[src/rtl/fetch_ctrl.sv]
`default_nettype none
// ============================================================================
// fetch_ctrl : instruction-fetch sequencer, one outstanding imem request,
//              valid/ready delivery to decode, redirect squash of in-flight fetch
// Revision   : 1.0
// ============================================================================
module fetch_ctrl #(
   parameter int                    DATA_WIDTH = 32,
   parameter logic [DATA_WIDTH-1:0] RESET_PC   = '0
) (
   input  logic                  clk,
   input  logic                  rst,
   input  logic                  redirect_valid,
   input  logic [DATA_WIDTH-1:0] redirect_target,
   output logic                  imem_req,
   output logic [DATA_WIDTH-1:0] imem_addr,
   input  logic                  imem_ready,
   input  logic                  imem_rvalid,
   input  logic [DATA_WIDTH-1:0] imem_rdata,
   output logic                  if_valid,
   input  logic                  if_ready,
   output logic [DATA_WIDTH-1:0] if_pc,
   output logic [DATA_WIDTH-1:0] if_instr
);

   typedef enum logic [1:0] {
      S_FETCH = 2'd0,
      S_WAIT  = 2'd1,
      S_HOLD  = 2'd2
   } state_t;

   state_t                state_q, state_d;
   logic [DATA_WIDTH-1:0] pc_q, pc_d;
   logic [DATA_WIDTH-1:0] req_pc_q, req_pc_d;
   logic [DATA_WIDTH-1:0] if_pc_q, if_pc_d;
   logic [DATA_WIDTH-1:0] if_instr_q, if_instr_d;
   logic                  kill_q, kill_d;
   logic                  valid_q, valid_d;

   logic [DATA_WIDTH-1:0] target;
   logic                  accept;
   logic                  unused_target_lsb;

   assign target            = {redirect_target[DATA_WIDTH-1:2], 2'b00};
   assign unused_target_lsb = ^redirect_target[1:0];

   // imem_req depends on state only, so no combinational path from handshake inputs
   assign imem_req  = (state_q == S_FETCH);
   assign imem_addr = pc_q;
   assign accept    = imem_req && imem_ready;
   assign if_valid  = valid_q;
   assign if_pc     = if_pc_q;
   assign if_instr  = if_instr_q;

   always_comb begin
      state_d    = state_q;
      pc_d       = pc_q;
      req_pc_d   = req_pc_q;
      kill_d     = kill_q;
      valid_d    = valid_q;
      if_pc_d    = if_pc_q;
      if_instr_d = if_instr_q;

      case (state_q)
         S_FETCH: begin
            if (accept) begin
               req_pc_d = pc_q;
               pc_d     = pc_q + DATA_WIDTH'(4);
               state_d  = S_WAIT;
               // request already left with the old pc; its response must be dropped
               kill_d   = redirect_valid;
            end
            if (redirect_valid) begin
               pc_d = target;
            end
         end
         S_WAIT: begin
            if (imem_rvalid) begin
               if (kill_q || redirect_valid) begin
                  kill_d  = 1'b0;
                  state_d = S_FETCH;
               end else begin
                  if_instr_d = imem_rdata;
                  if_pc_d    = req_pc_q;
                  valid_d    = 1'b1;
                  state_d    = S_HOLD;
               end
            end else if (redirect_valid) begin
               kill_d = 1'b1;
            end
            if (redirect_valid) begin
               pc_d = target;
            end
         end
         S_HOLD: begin
            if (redirect_valid) begin
               valid_d = 1'b0;
               pc_d    = target;
               state_d = S_FETCH;
            end else if (if_ready) begin
               valid_d = 1'b0;
               state_d = S_FETCH;
            end
         end
         default: begin
            state_d = S_FETCH;
         end
      endcase
   end

   always_ff @(posedge clk or posedge rst) begin
      if (rst) begin
         state_q    <= S_FETCH;
         pc_q       <= RESET_PC;
         req_pc_q   <= '0;
         kill_q     <= 1'b0;
         valid_q    <= 1'b0;
         if_pc_q    <= '0;
         if_instr_q <= '0;
      end else begin
         state_q    <= state_d;
         pc_q       <= pc_d;
         req_pc_q   <= req_pc_d;
         kill_q     <= kill_d;
         valid_q    <= valid_d;
         if_pc_q    <= if_pc_d;
         if_instr_q <= if_instr_d;
      end
   end

endmodule
`default_nettype wire

[config.mk]
export PLATFORM = asap7
export DESIGN_NAME = fetch_ctrl
export DESIGN_NICKNAME = d
export VERILOG_FILES = /design/src/rtl/fetch_ctrl.sv
export SDC_FILE = /design/constraint.sdc
export NUM_CORES = 1
export LEC_CHECK = 0
export BUFFER_PORTS_ARGS = -buffer_cell BUFx2_ASAP7_75t_R
export CORE_MARGIN = 1
export CORE_UTILIZATION = 45
export CORNER = TC
export DETAILED_ROUTE_END_ITERATION = 16
export MAX_ROUTING_LAYER = M5
export PLACE_DENSITY = 0.7
export REMOVE_ABC_BUFFERS = 1
export SLEW_MARGIN = 15
export SYNTH_ARGS = -nofsm -noshare
export SYNTH_HDL_FRONTEND = slang
export SYNTH_SLANG_ARGS = --single-unit
export TNS_END_PERCENT = 20
[constraint.sdc]
# times in ps, capacitances in fF
create_clock -name clk -period 560 [get_ports clk]
set_input_delay 112 -clock clk [delete_from_list [all_inputs] [get_ports clk]]
set_output_delay 112 -clock clk [all_outputs]
set_load 1 [all_outputs]
==> impl_results.md, run 1 <==
- Worst min path class: input pin to flop
- DP Wirelength: about 1300 µm
- Die span in y: approximately 16 µm
- Row count: 52
- RR Startpoint: imem_addr[6]
- Worst-path clk slew: ~14 ps
- Starting DRC count in detailed routing: ~150
- Worst skew pair latency: about 83 ps
- Cells after Synth: between 600 and 700
- Hold path depth: 3
- Final period util: between 60% and 70%
- Pwr per Cell Area: between 10000 and 15000 nW/µm²
- Hold Path Sink: imem_addr[28]
- Worst slew margin: 26.2%
- Top delay family on crit path: simple AND/OR/NAND/NOR gates
- Worst Tran Pin Value: about 240 ps
- Fin crit period: between 300 and 400 ps
- Mapped cell area: ~92 µm²
- Total GRT Usage: between 10% and 20%
- Core ar.: 199 µm²
- Ports: between 150 and 200
- Final setup fails: 0
- Die area: approximately 260 µm²
- Global-route wire length before repair: approximately 3000 µm
- Clock sinks: 126
- Crit-path cells: OR5x1 > OR3x1 > BUFx3 > OR3x1 > OA22x2 > OA21x2
- DRC Markers: 0
- Setup repair bufs after CTS: 0
- CTS tree: built
- Synthesis warning total: 1
- Initial Util: a little under half
- Routed wire length: about 1900 µm
- Grt ovf: 0
- First-pass DRT Iterations: 4
- Ratio of cells with drive above 1 in the final layout: between 30% and 40%
- RSZ-0062 raised after global routing: no
- # diodes: 0
- Status: finished clean
- Number of H-tree levels: 4
- Area delta synth->final: 25.3%
- TritonCTS Buffers: 17
- CTS Hold Bufs: 0
- FF-to-FF End: imem_addr[15]
- RD Place Congestion: about 0.57
- WL/cell: between 1.5 and 2 µm
- Distinct cells, synth: 26
- Vias per inst: ~6.5
- Post-DRT Antenna Nets: 0
- Endpoints failing hold: 0
- CP dominant cell by count: OR3x1
- Synth Register Bits: around 130
- Maximum vdd drop: between 3000 and 4000 µV
- Pins Over Slew Limit: 0
- Pleak: 79.8 nW
- Max_cap viols: 0
- M3 WL: between 800 and 900 µm
- Clock Skews: 5.30 ps
- CP max FO: 21
- Hold_ws: between 50 and 60 ps
- M4 routed WL: 203 µm
- Critical Path Max Stage Delay: around 85 ps
- CTS root buffer: BUFx4
- IO Port Bufs: about 160
- PostCTS Resize Cnt: 0
- Nets: ~970
- Design Power: between 0.001 and 0.0015 W
- Max Fclk: around 2600 MHz
- Worst Setup Start Kind: flop
- Die X: about 16 µm
- R2r setup slk: 170 ps
- Largest net degree at the start of global routing: between 60 and 70
- Via count: about 6600
- Crit path DAT: approximately 460 ps
- CP required: approximately 630 ps
- M2 WL: 776 µm
- Worst setup EP type: flop
- Setup TNS: 0 ps
- Reg2reg path depth: 6
- Hold Path Origin: redirect_target[28]
- Crit Path Class: flop to flop
- CTS Buffer Depth: 2
- Vias in the first global route: 6119
- Buffer and inverter count on the worst path: 1
- Sequential-to-total area share from yosys stat: 52.2%
- CP max stage cell: OR3x1
- Syn Area/Cell: between 0.1 and 0.15 µm²
power breakdown:
| group | leakage [nW] | switching (W) | total (W) | internal, W |
|---|---|---|---|---|
| registers | 23.8 | 0.0000857 | 0.000545 | 0.000459 |
| logic | 48.6 | 0.000254 | 0.000529 | 0.000275 |
| clock network | 7.32 | 0.000109 | 0.000278 | 0.000169 |
| total | 79.8 | 0.000449 | 0.00135 | 0.000904 |
cells in the final DEF, fill, tap and decap left out, types with 3 or more instances in the layout:
master	Yosys	routed
OR4x1	9	9
OA211x2	4	4
BUFx10	0	18
OR2x2	43	43
NAND2x1	65	65
INVx3	0	5
AO21x1	30	30
OAI22x1	9	9
BUFx3	0	9
TIELOx1	1	4
BUFx8	0	4
OAI21x1	14	14
AOI22x1	19	19
TIEHIx1	1	126
OA22x2	3	3
INVx4	0	3
INVx1	99	98
OR3x1	26	26
AOI21x1	4	4
AND2x2	4	4
DFFASRHQNx1	126	126
AND3x1	6	6
BUFx2	44	161
OR5x1	9	9
OA21x2	105	105
layout make-up:
| type | instances | area, µm² |
|---|---|---|
| clock buffers | 23 | 4.48 |
| clock inverters | 8 | 0.642 |
| fillers | 1112 | 84.7 |
| inverters | 99 | 4.37 |
| multi-input cells | 358 | 36.1 |
| flip-flops and latches | 126 | 47.8 |
| well taps | 104 | 3.03 |
| tie cells | 130 | 5.69 |
| repair buffers | 171 | 12.7 |
metrics by stage:
step | utilization, % | worst slack (ps) | instance area (µm²) | instances
6_report | 57.5 | 170 | 115 | 1019
4_1_cts | 57.5 | 173 | 115 | 1019
2_1_floorplan | - | 28.0 | 93.8 | 713
3_5_place_dp | 55.0 | 155 | 110 | 988
3_3_place_gp | 55.0 | 156 | 110 | 988
5_1_grt | 57.5 | 159 | 115 | 1019
sequential cells by signal, summed over array words and instances, names as in the netlist:
signal and count:
state_q 2, req_pc_q 30, if_valid 1, if_instr 32, kill_q 1, if_pc 30
imem_addr 30
tightest hold or removal path, delay by kind of cell:
kind	cells	cell delay (ps)
buffers and inverters	1	16
AOI/OAI and AO/OA	2	22
cells by family (layout without fill, tap and decap cells):
logic type | after synthesis | count (layout) | synth area share [%]
compound gates | 192 | 192 | 23.0
buf+inv | 144 | 301 | 8.36
flops | 126 | 126 | 52.2
other cells | 2 | 130 | 0.0955
simple gates | 166 | 166 | 16.4
Yosys cell counts:
master,n,share of area [%]
TIEHIx1,1,0.048
AO22x1,2,0.29
OR3x1,26,2.5
AO21x1,30,2.9
OR4x1,9,1.0
OAI21x1,14,1.8
AND5x1,1,0.13
OA21x2,105,12
AND3x1,6,0.57
OR2x2,43,4.1
TIELOx1,1,0.048
BUFx2,44,3.5
DFFASRHQNx1,126,52
AND2x2,4,0.38
OAI22x1,9,1.4
AOI211x1,2,0.38
BUFx4f,1,0.13
INVx1,99,4.7
NOR3x1,1,0.18
AOI22x1,19,3.0
OR5x1,9,1.1
OA22x2,3,0.48
OA211x2,4,0.51
NAND2x1,65,6.2
NOR2x1,2,0.19
AOI21x1,4,0.51
per-layer routing:
metal,vias up,share of wire (%),GRT usage [%]
M2,3669,41,21.5
M5,0,3.4,2.63
M7,-,0,-
M1,2482,-,-
M6,0,0,-
M4,78,11,3.20
M3,383,45,16.3
worst max-delay path by stage:
stage	to	depth (start not counted)	start
floorplan	if_instr[0]	3	redirect_valid
global placement	imem_addr[31]	7	redirect_valid
finish	imem_addr[15]	6	imem_addr[6]
CTS	imem_addr[15]	6	imem_addr[6]
global route	imem_addr[15]	6	imem_addr[6]
detailed placement	imem_addr[31]	7	redirect_valid
Power figures use the tool's default switching activity.
==> run 2, diff against run 1 <==
--- a/config.mk
+++ b/config.mk
@@ -11,7 +11,7 @@
 export CORNER = TC
 export DETAILED_ROUTE_END_ITERATION = 16
 export MAX_ROUTING_LAYER = M5
-export PLACE_DENSITY = 0.7
+export PLACE_DENSITY = 0.72
 export REMOVE_ABC_BUFFERS = 1
 export SLEW_MARGIN = 15
 export SYNTH_ARGS = -nofsm -noshare
==> constraint.sdc (replaced) <==
# times in ps, capacitances in fF
create_clock -name clk -period 335 [get_ports clk]
set_input_delay 67 -clock clk [delete_from_list [all_inputs] [get_ports clk]]
set_output_delay 67 -clock clk [all_outputs]
set_load 1 [all_outputs]
==> run 2 against run 1 <==
Net effect:
- combinational power rose by 82%
- critical endpoint is now imem_addr[26]
- largest power group is now combinational logic
- clock power increased by 66%
- fmax up 22%
- setup slack lost 150 ps
- via count up 2.2%
- clock skew rose by 0.44 ps
- final area is 2.4% higher
==> impl_results.md, run 2 (synthesized netlist as in run 1, its figures left out) <==
- Crit Path Class: flop to flop
- Vias in the first global route: 6111
- Via count: ~6800
- WL/cell: approximately 1.9 µm
- Largest net degree at the start of global routing: just under 60
- Clock Skews: around 5.7 ps
- PostCTS Resize Cnt: 0
- Fin crit period: roughly 320 ps
- DP Wirelength: about 1400 µm
- Area delta synth->final: 28.2%
- Non-filler cells, final: ~1000
- M2 WL: around 800 µm
- Vias per inst: 6.46
- CP max FO: 28
- M3 WL: 893 µm
- Hold Path Origin: if_ready
- Final setup fails: 0
- Setup repair bufs after CTS: 0
- Cells after DPL: about 1000
- Grt ovf: 0
- Pwr per Cell Area: 19700 nW/µm²
- Ratio of cells with drive above 1 in the final layout: between 40% and 50%
- Leading cell type in the layout, fill and taps excluded: BUFx2
- Number of H-tree levels: 4
- Worst Setup Start Kind: flop
- DRC Markers: 0
- # diodes: 0
- Die area: roughly 260 µm²
- Pleak: ~84 nW
- CTS Buffer Depth: 2
- Worst setup EP type: flop
- Row count: 52
- Pins Over Slew Limit: 0
- TritonCTS Buffers: 17
- Worst Setup SP: imem_addr[6]
- Post-DRT Antenna Nets: 0
- CTS root buffer: BUFx4
- Endpoints failing hold: 0
- RD Place Congestion: around 0.57
- Worst skew pair latency: 83 ps
- Ports: about 170
- IO Port Bufs: ~160
- Max Fclk: 3130 MHz
- Max FFs per register: 32
- Initial Util: a little under half
- Starting DRC count in detailed routing: between 100 and 150
- RR Startpoint: imem_addr[6]
- Final period util: ~95%
- Crit path DAT: 394 ps
- Nets: about 1000
- CTS tree: built
- Max_cap viols: 0
- CP required: just over 400 ps
- Worst-path clk slew: 15 ps
- RSZ-0062 raised after global routing: no
- Routed wire length: roughly 1900 µm
- Core ar.: ~200 µm²
- Total GRT Usage: between 10% and 20%
- Die span in y: about 16 µm
- Status: finished clean
- Util after Layout: roughly three fifths
- Maximum vdd drop: ~5500 µV
- Worst Tran Pin Value: 144 ps
- M4 routed WL: about 210 µm
- CTS Hold Bufs: 0
- Die X: 16.3 µm
- Most frequent cells in the layout: 161 x BUFx2, 126 x DFFASRHQNx1, 126 x TIEHIx1
- Clock sinks: between 100 and 150
- Worst min path class: input pin to flop
- FILL cells: 1098
- Global-route wire length before repair: 3050 µm
- Worst slew margin: a little under three fifths
- First-pass DRT Iterations: 3
-- run 2: cell types whose count changed in the layout (fill, tap and decap cells not counted), sizes merged --
cell  previous run  this run
BUF            194       218
INV            107       110
-- run 2: worst paths after layout --
check / end / slack, ps / cells past startpoint
worst min register to register: if_valid / 57 / 1
worst max register to register: imem_addr[26] / 15 / 6
worst min-delay path: state_q[1] / 8 / 3
worst max-delay path: imem_addr[26] / 15 / 6
min in group asynchronous: if_instr[27] / 13 / 2
max in group asynchronous: imem_addr[31] / 211 / 3
-- run 2: critical path: stages (launching register included) --
cell,delay (ps)
DFFASRHQNx1,60
OR5x1,55
OR3x1,34
BUFx6f,26
OR3x1,42
OR5x1,47
OA211x2,36
-- run 2: layout make-up --
cell class | count | area (µm²) | share of cell area (%)
Sequential cell | 126 | 47.8 | 40.7
Clock inverter | 11 | 0.991 | 0.844
Inverter | 99 | 4.37 | 3.73
Tie cell | 130 | 5.69 | 4.84
Multi-Input combinational cell | 358 | 36.1 | 30.7
Tap cell | 104 | 3.03 | 2.58
Timing Repair Buffer | 197 | 15.4 | 13.1
Clock buffer | 21 | 4.10 | 3.49
-- run 2: through the flow --
| stage | setup TNS [ps] | setup WS [ps] | cell area, µm² | hold WS (ps) | power (W) |
|---|---|---|---|---|---|
| after floorplan | -21922 | -173 | 93.8 | 56.0 | 0.00154 |
| after global placement | 0 | 24.0 | 112 | 57.8 | 0.00185 |
| after detailed placement | 0 | 22.9 | 112 | 58.3 | 0.00186 |
| after CTS | 0 | 18.9 | 117 | 5.00 | 0.00232 |
| after global routing | 0 | 11.5 | 117 | 3.47 | 0.00239 |
| final | 0 | 15.2 | 117 | 8.29 | 0.00231 |
-- run 2: where the power goes --
group          leakage, nW  switching [W]  total (W)  internal, W
clock network         7.23       0.000196   0.000462     0.000266
registers             23.8       0.000116   0.000883     0.000767
logic                 52.9       0.000464   0.000963     0.000499
total                 84.0       0.000776    0.00231      0.00153
-- run 2: routing by layer --
layer,vias to the layer above,track usage (%),share of wire (%)
M1,2535,-,-
M2,3719,22.3,40
M3,434,16.6,46
M4,71,2.53,11
M5,0,2.56,3.2
M6,0,-,0
M7,-,-,0
==> run 3, diff against run 2 <==
--- a/config.mk
+++ b/config.mk
@@ -6,12 +6,14 @@
 export NUM_CORES = 1
 export LEC_CHECK = 0
 export BUFFER_PORTS_ARGS = -buffer_cell BUFx2_ASAP7_75t_R
+export CELL_PAD_IN_SITES_DETAIL_PLACEMENT = 0
+export CELL_PAD_IN_SITES_GLOBAL_PLACEMENT = 2
 export CORE_MARGIN = 1
-export CORE_UTILIZATION = 45
+export CORE_UTILIZATION = 32
 export CORNER = TC
 export DETAILED_ROUTE_END_ITERATION = 16
 export MAX_ROUTING_LAYER = M5
-export PLACE_DENSITY = 0.72
+export PLACE_DENSITY_LB_ADDON = 0.1
 export REMOVE_ABC_BUFFERS = 1
 export SLEW_MARGIN = 15
 export SYNTH_ARGS = -nofsm -noshare
==> run 3 against run 2 <==
Net effect:
- critical path depth is the same
- final area rose by 0.77%
- via count shrank 0.96%
==> impl_results.md, run 3 (synthesized netlist as in run 1, its figures left out) <==
- Status: finished clean
- Setup repair bufs after CTS: 0
- Fin crit period: 324 ps
- Largest net degree at the start of global routing: between 60 and 70
- Cells after DPL: about 1000
- Worst setup EP type: flop
- Total GRT Usage: about a tenth
- Initial Util: approximately 32%
- CP max FO: 15
- Top delay family on crit path: simple AND/OR/NAND/NOR gates
- M4 Use GR: under 10%
- Final setup fails: 0
- Crit Path Class: flop to flop
- CP max stage cell: DFFASRHQNx1
- Worst Setup Start Kind: flop
- Leading cell type in the layout, fill and taps excluded: BUFx2
- TritonCTS Buffers: 17
- RD Place Congestion: between 0.5 and 0.6
- Critical Path Max Stage Delay: roughly 61 ps
- M3 usage: 14.4%
- DP Wirelength: around 1500 µm
- Hold Path Sink: imem_addr[29]
- Design Power: roughly 0.0023 W
- FF-to-FF End: imem_addr[15]
- Area delta synth->final: 29.2%
- Die X: between 15 and 20 µm
- WL/cell: between 2 and 2.5 µm
- Number of H-tree levels: 4
- Ports: around 170
- Routed wire length: ~2100 µm
- Clock sinks: ~130
- Worst Tran Pin Value: approximately 150 ps
- Max_cap viols: 0
- M2 Usage GRT: 17.1%
- Pins Over Slew Limit: 0
- Worst slew margin: a little over half
- Post-DRT Antenna Nets: 0
- Sequential Area: ~48 µm²
- Grt ovf: 0
- Post-route cell area: about 120 µm²
- Crit-path cells: OR5x1 > OR3x1 > BUFx3 > OR3x1 > OA22x2 > OA21x2
- CP required: between 400 and 500 ps
- First-pass DRT Iterations: 4
- Hold path depth: 3
- Die area: approximately 360 µm²
- CTS Buffer Depth: 2
- Pleak: approximately 84 nW
- Maximum vdd drop: 4060 µV
- IO Port Bufs: approximately 160
- Core ar.: around 280 µm²
- DP Area: between 100 and 150 µm²
- Vias in the first global route: about 6400
- Row count: 62
- Most frequent cells in the layout: 161 x BUFx2, 126 x DFFASRHQNx1, 126 x TIEHIx1
- Busiest grt layer: M2
- Worst skew pair latency: between 80 and 90 ps
- Non-filler cells, final: between 1000 and 1500
- CTS tree: built
- CTS root buffer: BUFx4
- Nets: between 1000 and 1500
- Pwr per Cell Area: slightly below 20000 nW/µm²
- Global-route wire length before repair: 3380 µm
- R2r setup slk: roughly 11 ps
- Setup TNS: 0 ps
- PostCTS Resize Cnt: 0
- FILL cells: between 1500 and 2000
- Worst min path class: input pin to flop
- Die span in y: 18.9 µm
- Buffer and inverter count on the worst path: 1
- Ratio of cells with drive above 1 in the final layout: a little over two fifths
- CTS Hold Bufs: 0
- Hold Path Origin: redirect_target[29]
- Max FFs per register: 32
- Multi-input gate area: roughly 36 µm²
- RSZ-0062 raised after global routing: no
- Final period util: about 97%
- Vias per inst: 6.25
- RR Startpoint: imem_addr[6]
- CP dominant cell by count: OR3x1
- Worst-path clk slew: between 15 and 20 ps
- Max Fclk: approximately 3100 MHz
- Clock Skews: roughly 5.4 ps
- DRC Markers: 0
- Endpoints failing hold: 0
- # diodes: 0
- Reg2reg path depth: 6
- Crit path DAT: between 300 and 400 ps
- Via count: around 6700
- Starting DRC count in detailed routing: roughly 140
run 3: changes by cell type in the layout (fill, tap and decap cells not counted), sizes merged:
cell,before,now
BUF,218,223
run 3: worst reg2reg max path, stage by stage (launching register included):
cell,delay (ps)
DFFASRHQNx1,61
OR5x1,57
OR3x1,52
BUFx3,44
OR3x1,48
OA22x2,32
OA21x2,23
run 3: layout make-up:
type / count / share of cell area [%]
clock buffers: 20 / 3.31
clock inverters: 11 / 0.863
inverters: 99 / 3.70
multi-input cells: 358 / 30.5
flip-flops and latches: 126 / 40.4
well taps: 124 / 3.06
tie cells: 130 / 4.81
repair buffers: 203 / 13.4
run 3: routing by layer:
| layer | vias up | routed length [µm] | part of all wire [%] |
|---|---|---|---|
| M7 | - | 0 | 0 |
| M6 | 0 | 0 | 0 |
| M5 | 0 | 81 | 3.8 |
| M4 | 88 | 129 | 6.0 |
| M3 | 324 | 1020 | 47 |
| M2 | 3736 | 915 | 43 |
| M1 | 2546 | - | - |
run 3: how the worst max path moves through the flow:
stage | slack, ps | startpoint | endpoint | cells after the start
2_1_floorplan | -173 | state_q[0] | if_instr[0] | 3
3_3_place_gp | 18 | imem_addr[6] | imem_addr[15] | 6
3_5_place_dp | 17 | imem_addr[6] | imem_addr[15] | 6
4_1_cts | 12 | imem_addr[6] | imem_addr[15] | 6
5_1_grt | 1 | imem_addr[6] | imem_addr[15] | 6
6_report | 11 | imem_addr[6] | imem_addr[15] | 6
run 3: stage by stage:
step                      util, %  setup slack (ps)  hold WS [ps]
after floorplan                 -              -173          56.0
after global placement       40.2              18.5          58.2
after detailed placement     40.2              17.1          59.1
after CTS                    42.0              12.0          2.73
after global routing         42.0              1.50          1.40
final                        42.0              11.4          5.67
run 3: report_power, final:
| group | internal (W) | switching [W] |
|---|---|---|
| Combinational | 0.000502 | 0.000467 |
| Sequential | 0.000767 | 0.000116 |
| Clock | 0.000257 | 0.000201 |
